File: src/rtl/spi_master.sv
// SPI mode-0 master: 24-bit write frames (opcode byte first) and 16-bit read frames.
// A frame is followed by a fixed gap with SPI_SS high before the next command is accepted.
module spi_master #(
  parameter int CLK_DIV    = 4,
  parameter int GAP_CYCLES = 4
) (
  input  logic        clk,
  input  logic        reset,
  input  logic        cmd_valid,
  output logic        cmd_ready,
  input  logic        cmd_read,
  input  logic [23:0] cmd_data,
  output logic        rsp_valid,
  output logic [15:0] rsp_data,
  output logic        busy,
  output logic        SPI_SCK,
  output logic        SPI_SS,
  output logic        SPI_MOSI,
  input  logic        SPI_MISO
);

  // state    | meaning
  // IDLE     | waiting for a command, SS high
  // SHIFT_LO | SCK low half-period, MOSI holds current bit
  // SHIFT_HI | SCK high half-period, MISO sampled on entry
  // TAIL     | SS held low one half-period after the last SCK fall
  // GAP      | SS high, inter-frame spacing
  typedef enum logic [2:0] {IDLE, SHIFT_LO, SHIFT_HI, TAIL, GAP} state_t;

  localparam logic [7:0] DIV_LOAD = 8'(CLK_DIV - 1);
  localparam logic [7:0] GAP_LOAD = 8'(GAP_CYCLES - 1);

  state_t      state, state_nxt;
  logic [7:0]  tmr, tmr_nxt;
  logic [4:0]  bits, bits_nxt;
  logic [23:0] tx_sr, tx_sr_nxt, tx_load;
  logic [15:0] rx_sr, rx_sr_nxt, rsp_data_nxt;
  logic        is_read, is_read_nxt;
  logic        sck_nxt, ss_nxt, mosi_nxt, rsp_valid_nxt;
  logic        tmr_done;

  assign tmr_done  = (tmr == 8'd0);
  assign cmd_ready = (state == IDLE) && !reset;
  assign busy      = (state != IDLE);

  always_ff @(posedge clk or posedge reset) begin
    if (reset) begin
      state     <= IDLE;
      tmr       <= 8'd0;
      bits      <= 5'd0;
      tx_sr     <= 24'd0;
      rx_sr     <= 16'd0;
      is_read   <= 1'b0;
      SPI_SCK   <= 1'b0;
      SPI_SS    <= 1'b1;
      SPI_MOSI  <= 1'b0;
      rsp_valid <= 1'b0;
      rsp_data  <= 16'd0;
    end else begin
      state     <= state_nxt;
      tmr       <= tmr_nxt;
      bits      <= bits_nxt;
      tx_sr     <= tx_sr_nxt;
      rx_sr     <= rx_sr_nxt;
      is_read   <= is_read_nxt;
      SPI_SCK   <= sck_nxt;
      SPI_SS    <= ss_nxt;
      SPI_MOSI  <= mosi_nxt;
      rsp_valid <= rsp_valid_nxt;
      rsp_data  <= rsp_data_nxt;
    end
  end

  always_comb begin
    state_nxt     = state;
    tmr_nxt       = tmr_done ? tmr : tmr - 8'd1;
    bits_nxt      = bits;
    tx_sr_nxt     = tx_sr;
    rx_sr_nxt     = rx_sr;
    is_read_nxt   = is_read;
    sck_nxt       = SPI_SCK;
    ss_nxt        = SPI_SS;
    mosi_nxt      = SPI_MOSI;
    rsp_valid_nxt = 1'b0;
    rsp_data_nxt  = rsp_data;
    // Bytes go out low byte first, so reorder them once and shift MSB-first.
    tx_load = cmd_read ? 24'd0 : {cmd_data[7:0], cmd_data[15:8], cmd_data[23:16]};

    case (state)
      IDLE: begin
        if (cmd_valid) begin
          state_nxt   = SHIFT_LO;
          tmr_nxt     = DIV_LOAD;
          bits_nxt    = cmd_read ? 5'd15 : 5'd23;
          tx_sr_nxt   = tx_load;
          rx_sr_nxt   = 16'd0;
          is_read_nxt = cmd_read;
          ss_nxt      = 1'b0;
          sck_nxt     = 1'b0;
          mosi_nxt    = tx_load[23];
        end
      end
      SHIFT_LO: begin
        if (tmr_done) begin
          state_nxt = SHIFT_HI;
          tmr_nxt   = DIV_LOAD;
          sck_nxt   = 1'b1;
          rx_sr_nxt = {rx_sr[14:0], SPI_MISO};
        end
      end
      SHIFT_HI: begin
        if (tmr_done) begin
          tmr_nxt = DIV_LOAD;
          sck_nxt = 1'b0;
          if (bits == 5'd0) begin
            state_nxt = TAIL;
          end else begin
            state_nxt = SHIFT_LO;
            bits_nxt  = bits - 5'd1;
            tx_sr_nxt = {tx_sr[22:0], 1'b0};
            mosi_nxt  = tx_sr[22];
          end
        end
      end
      TAIL: begin
        if (tmr_done) begin
          state_nxt = GAP;
          tmr_nxt   = GAP_LOAD;
          ss_nxt    = 1'b1;
          mosi_nxt  = 1'b0;
          if (is_read) begin
            // First received byte was shifted in first, so it sits in the upper half.
            rsp_valid_nxt = 1'b1;
            rsp_data_nxt  = {rx_sr[7:0], rx_sr[15:8]};
          end
        end
      end
      GAP: begin
        if (tmr_done) state_nxt = IDLE;
      end
      default: state_nxt = IDLE;
    endcase
  end

endmodule

File: config.mk
export PLATFORM = ihp-sg13g2
export DESIGN_NAME = spi_master
export DESIGN_NICKNAME = d
export VERILOG_FILES = /design/src/rtl/spi_master.sv
export SDC_FILE = /design/constraint.sdc
export NUM_CORES = 1
export LEC_CHECK = 0
export BUFFER_PORTS_ARGS = -buffer_cell sg13g2_buf_4
export CORE_MARGIN = 20
export CORE_UTILIZATION = 27
export DETAILED_ROUTE_END_ITERATION = 8
export PLACE_DENSITY = 0.41
export SLEW_MARGIN = 20
export SYNTH_ARGS = -nofsm -noshare
export SYNTH_HDL_FRONTEND = slang
export SYNTH_SLANG_ARGS = --single-unit
File: constraint.sdc
create_clock -name clk -period 2.5 [get_ports clk]
set_input_delay 0.5 -clock clk [delete_from_list [all_inputs] [get_ports clk]]
set_output_delay 0.5 -clock clk [all_outputs]
set_load 0.02 [all_outputs]
==> impl_metrics.ini, run 1 <==
[clocking]
cts_tree = built
holdBufCountCts = 0
clockRootBuffer = buf_8
htreeDepth = 4
clk_latency_ns = 0.29
post_cts_resized = 0
clockBufferDepth = 2
cts_buffers = 17
clk_pin_slew_worst_paths_ns = 0.03
clock-sinks = 76
cts_setup_buffers = 0

[final_layout]
syn_to_final_growth_pct = 23.0
fin_nets = 464
instances_no_fill = 437
num_antenna_cells = 0
design_area_sq_um = 8100
final_cell_mix = dfrbpq_1, nand2_1, o21ai_1, buf_4, mux2_1
final_common_cell = dfrbpq_1
layout-drive-gt1-share_pct = 17.4

[route]
drc = 0
viasPerCell = 5.78
wl_metal4_microns = 18
postRouteAntennaNets = 0
wl_microns = 11300
highest_layer = Metal4
vias = 2527
wl_metal3_microns = 5540
metal2Wirelength_microns = 5780
firstDrtPassIters = 4
wl_per_cell_microns = 25.9
drt_iter0_drc = 91

[sta]
rsz0062_at_grt = no
maxSlewViolCount = 0
fin_setup_tns_ns = 0
final-setup-viol-count = 0
skew_ns = 0.00439
finalCritPeriodShare_pct = 67.0
relSlewSlack_pct = 85.5
hold_violations = 0
finalCriticalPeriod_ns = 1.67
fanout_violations = 1
fmax_ghz = 0.597
hold_ws_ns = 0.282
tightest_slew_ns = 0.362

[power_and_ir_drop]
power.density_nw_per_um2 = 377
ir_drop_uv = 4470
total_leakage_power_nw = 1020
design_power_total_mw = 3.05

[grt]
grt_pass1_vias = 2814
grt.overflow.total = 0
grt_max_degree = 17
antenna_found_initial = 0
grt_usage_pct = 4.18
grt_pass1_wl_microns = 18200

[floorplan]
die_area_sq_um = 38500
initial_core_util_pct = 28.0
taps = 0
num_rows = 40
ioPinCount = 51
die_w_microns = 196
dieHeight_microns = 196
core-area_sq_um = 23500

[logic_synthesis]
syn_inst = 349
syn_nets = 378
synth.avg_cell_area_sq_um = 18.9
ys.flop_type = dfrbpq_1
yosysWarnings = 1
ys_seq_area_share_pct = 56.6
synth_area_sq_um = 6580
synth_cell_type_count = 32
synth_top_area_share_pct = 56.6
ys_top_cells_by_area = dfrbpq_1, mux2_1, o21ai_1
synth_seq_cells = 76
synth_largest_area_cell = dfrbpq_1

[placed_design]
dp_cells = 416
hpwl_microns = 8720
finalWeightedCongestion = 0.503
dpl_cell_area_sq_um = 7330
portBuffers = 50

[worst_setup_path]
cp_max_fo = 8
crit_arrival_ns = 1.85
cp_data_required_time_ns = 2.67
end_kind = flop
cp-start-kind = flop
worstSetupPathType = flop to flop

[status]
outcome = finished with violations
violations = max-fanout violations

[hold_path]
hold_class = flop to flop

[flow_run]
drv_cap = 0
==> final timing paths <==
kind,startpoint,to,slack [ns],depth (start not counted)
max in group asynchronous,reset,rx_sr[4],1.32,5
worst min-delay path,tmr[7],tmr[7],0.28,2
worst max register to register,tmr[0],tx_sr[8],0.83,6
min in group asynchronous,reset,tmr[7],0.49,2
worst max-delay path,tmr[0],tx_sr[8],0.83,6
worst min register to register,tmr[7],tmr[7],0.28,2
==> where the power goes <==
group / total (mW) / internal (mW) / switching (mW)
registers: 1.62 / 1.62 / 0.00232
clock network: 1.36 / 0.960 / 0.402
logic: 0.0708 / 0.0373 / 0.0334
total: 3.05 / 2.61 / 0.438
==> registers in the layout, indices dropped and copies added, names as in the netlist <==
register and count:
SPI_MOSI 1, SPI_SCK 1, SPI_SS 1, bits 5, is_read 1, rsp_data 16
rsp_valid 1, rx_sr 16, state 3, tmr 8, tx_sr 23
==> critical path, cell delays in order (launching register included) <==
cell	delay, ns
dfrbpq_1	0.22
nor4_2	0.25
nand2_2	0.15
o21ai_1	0.24
and2_1	0.25
buf_1	0.25
mux2_1	0.21
==> logic make-up (layout without fill, tap and decap cells) <==
| kind of cell | Yosys count | count (layout) | synth area share (%) |
|---|---|---|---|
| buf+inv | 34 | 122 | 5.02 |
| compound gates | 69 | 69 | 9.84 |
| simple gates | 125 | 125 | 16.3 |
| flops | 76 | 76 | 56.6 |
| mux | 42 | 42 | 11.6 |
| xor+xnor | 3 | 3 | 0.662 |
==> cell type report <==
type	count	area (sq um)
Fill cell	1514	15400
Sequential cell	76	3720
Multi-Input combinational cell	239	2530
Timing Repair Buffer	87	998
Clock buffer	17	749
Inverter	14	76.2
Clock inverter	4	21.8
==> Yosys cell counts, types with 3 or more instances <==
library cell,number
and2_1,3
a22oi_1,7
nor4_1,3
nand2_1,56
inv_1,14
nand2b_1,24
nor2_1,18
buf_1,14
or3_1,3
dfrbpq_1,76
a21oi_1,10
mux2_1,40
o21ai_1,50
or2_1,4
nor4_2,3
nand3_1,3
==> layer usage <==
layer / track usage [%] / up-vias
Metal1: - / 1421
Metal5: 0 / -
Metal4: 0 / 0
Metal3: 7.44 / 8
Metal2: 9.49 / 1098
==> metrics by stage <==
step | utilization (%) | worst slack (ns)
floorplan | - | 0.471
global placement | 31.2 | 0.840
detailed placement | 31.2 | 0.796
CTS | 34.4 | 0.806
global route | 34.4 | 0.681
finish | 34.4 | 0.826
(Power assumes the default switching activity.)
==> run 2: changes to the inputs <==
--- a/config.mk
+++ b/config.mk
@@ -9,7 +9,7 @@
 export CORE_MARGIN = 20
 export CORE_UTILIZATION = 27
 export DETAILED_ROUTE_END_ITERATION = 8
-export PLACE_DENSITY = 0.41
+export PLACE_DENSITY = 0.42
 export SLEW_MARGIN = 20
 export SYNTH_ARGS = -nofsm -noshare
 export SYNTH_HDL_FRONTEND = slang
==> constraint.sdc (replaced) <==
create_clock -name clk -period 1.35 [get_ports clk]
set_input_delay 0.27 -clock clk [delete_from_list [all_inputs] [get_ports clk]]
set_output_delay 0.27 -clock clk [all_outputs]
set_load 0.02 [all_outputs]
==> run 2 against run 1 <==
The flow still finishes with violations (max-fanout violations). Via count grew 4.5%. Sequential cell count is the same. Clock power is 85% higher. Count of clock-buffer cells in the layout is the same. Sequential share of layout area is 1.7 points lower. Sequential power rose by 85%.
==> impl_metrics.ini, run 2 (synthesis results as in run 1) <==
[status]
outcome = finished with violations
violations = max-fanout violations

[route]
postRouteAntennaNets = 0
wl_microns = 11700
drc = 0
viasPerCell = 5.73
firstDrtPassIters = 4
vias = 2641
wl_per_cell_microns = 25.5
drt_iter0_drc = 67

[floorplan]
dieHeight_microns = 196
ioPinCount = 51
initial_core_util_pct = 28.0
die_area_sq_um = 38500
core-area_sq_um = 23500
die_w_microns = 196
taps = 0
num_rows = 40

[clocking]
holdBufCountCts = 0
clockRootBuffer = buf_8
cts_tree = built
clockBufferDepth = 2
clk_pin_slew_worst_paths_ns = 0.03
cts_buffers = 17
clock-sinks = 76
htreeDepth = 4
clk_latency_ns = 0.29

[worst_setup_path]
startpoint = state[1]
cp_data_required_time_ns = 1.08
worstSetupPathType = flop to output port
cp-start-kind = flop
end_kind = output port
r2r_start = tmr[3]
cp_max_fo = 7
crit_arrival_ns = 1.00

[grt]
grt.overflow.total = 0
grt_max_degree = 17
grt_usage_pct = 4.33
antenna_found_initial = 0
grt_pass1_vias = 2965
grt_pass1_wl_microns = 18900

[final_layout]
design_area_sq_um = 8420
largest_reg_flops = 23
final_common_cell = dfrbpq_1
post-route-util_pct = 35.8
layout-drive-gt1-share_pct = 21.3
syn_to_final_growth_pct = 27.9
reg.largest.list = tx_sr: 23 flops, rsp_data: 16 flops, rx_sr: 16 flops
num_antenna_cells = 0
largest_register = tx_sr
final_cell_mix = dfrbpq_1, nand2_1, buf_4, o21ai_1, buf_1
fin_nets = 488
instances_no_fill = 461

[sta]
fmax_ghz = 0.788
maxSlewViolCount = 0
fanout_violations = 1
fin_ws_ns = 0.0814
finalCriticalPeriod_ns = 1.27
relSlewSlack_pct = 92.0
final-setup-viol-count = 0
fin_setup_tns_ns = 0
hold_violations = 0
skew_ns = 0.00517
finalCritPeriodShare_pct = 94.0
tightest_slew_ns = 0.202
hold_ws_ns = 0.142

[power_and_ir_drop]
total_leakage_power_nw = 1000
ir_drop_uv = 8880
design_power_total_mw = 5.64
power.density_nw_per_um2 = 670

[hold_path]
hold_start = SPI_MISO
hold_class = primary input to flop

[placed_design]
preCtsSetupSlack_ns = 0.0367
finalWeightedCongestion = 0.513
dp_cells = 440
portBuffers = 50
hpwl_microns = 9210
dpl_cell_area_sq_um = 7600

[flow_run]
drv_cap = 0
==> run 2: critical path, cell delays in order, from the launching register on <==
cell	delay (ns)
dfrbpq_1	0.21
buf_2	0.14
nor2_2	0.11
nand2_2	0.08
nor2_1	0.07
buf_4	0.11
==> run 2: routing by layer <==
| metal | wire length [microns] | track usage (%) | vias to the layer above |
|---|---|---|---|
| Metal3 | 5660 | 7.45 | 11 |
| Metal1 | - | - | 1478 |
| Metal5 | 0 | 0 | - |
| Metal2 | 6020 | 10.2 | 1152 |
| Metal4 | 46 | 0 | 0 |
==> run 2: cell type report <==
cell class | count | area, sq um
Clock buffer | 17 | 749
Fill cell | 1488 | 15100
Multi-Input combinational cell | 239 | 2560
Clock inverter | 4 | 21.8
Inverter | 14 | 78.0
Timing Repair Buffer | 111 | 1290
Sequential cell | 76 | 3720
==> run 2: worst paths after layout <==
check                      cells after the start  slack (ns)           end
max reg2reg                                    6        0.12     rx_sr[11]
min in group asynchronous                      2        0.23  rsp_data[14]
min reg2reg                                    2        0.29        tmr[7]
max in group asynchronous                      4        0.72     tx_sr[18]
min                                            3        0.14      rx_sr[0]
max                                            5        0.08     cmd_ready
==> run 2: timing repair <==
item,4_1_cts,5_1_grt
pin swaps,0,0
setup buffers,0,0
gates resized for setup,1,9
endpoints found under the setup margin,1,41
==> run 2: power breakdown <==
part / switching, mW / internal, mW
Clock: 0.726 / 1.78
Sequential: 0.00501 / 2.99
Combinational: 0.0642 / 0.0724
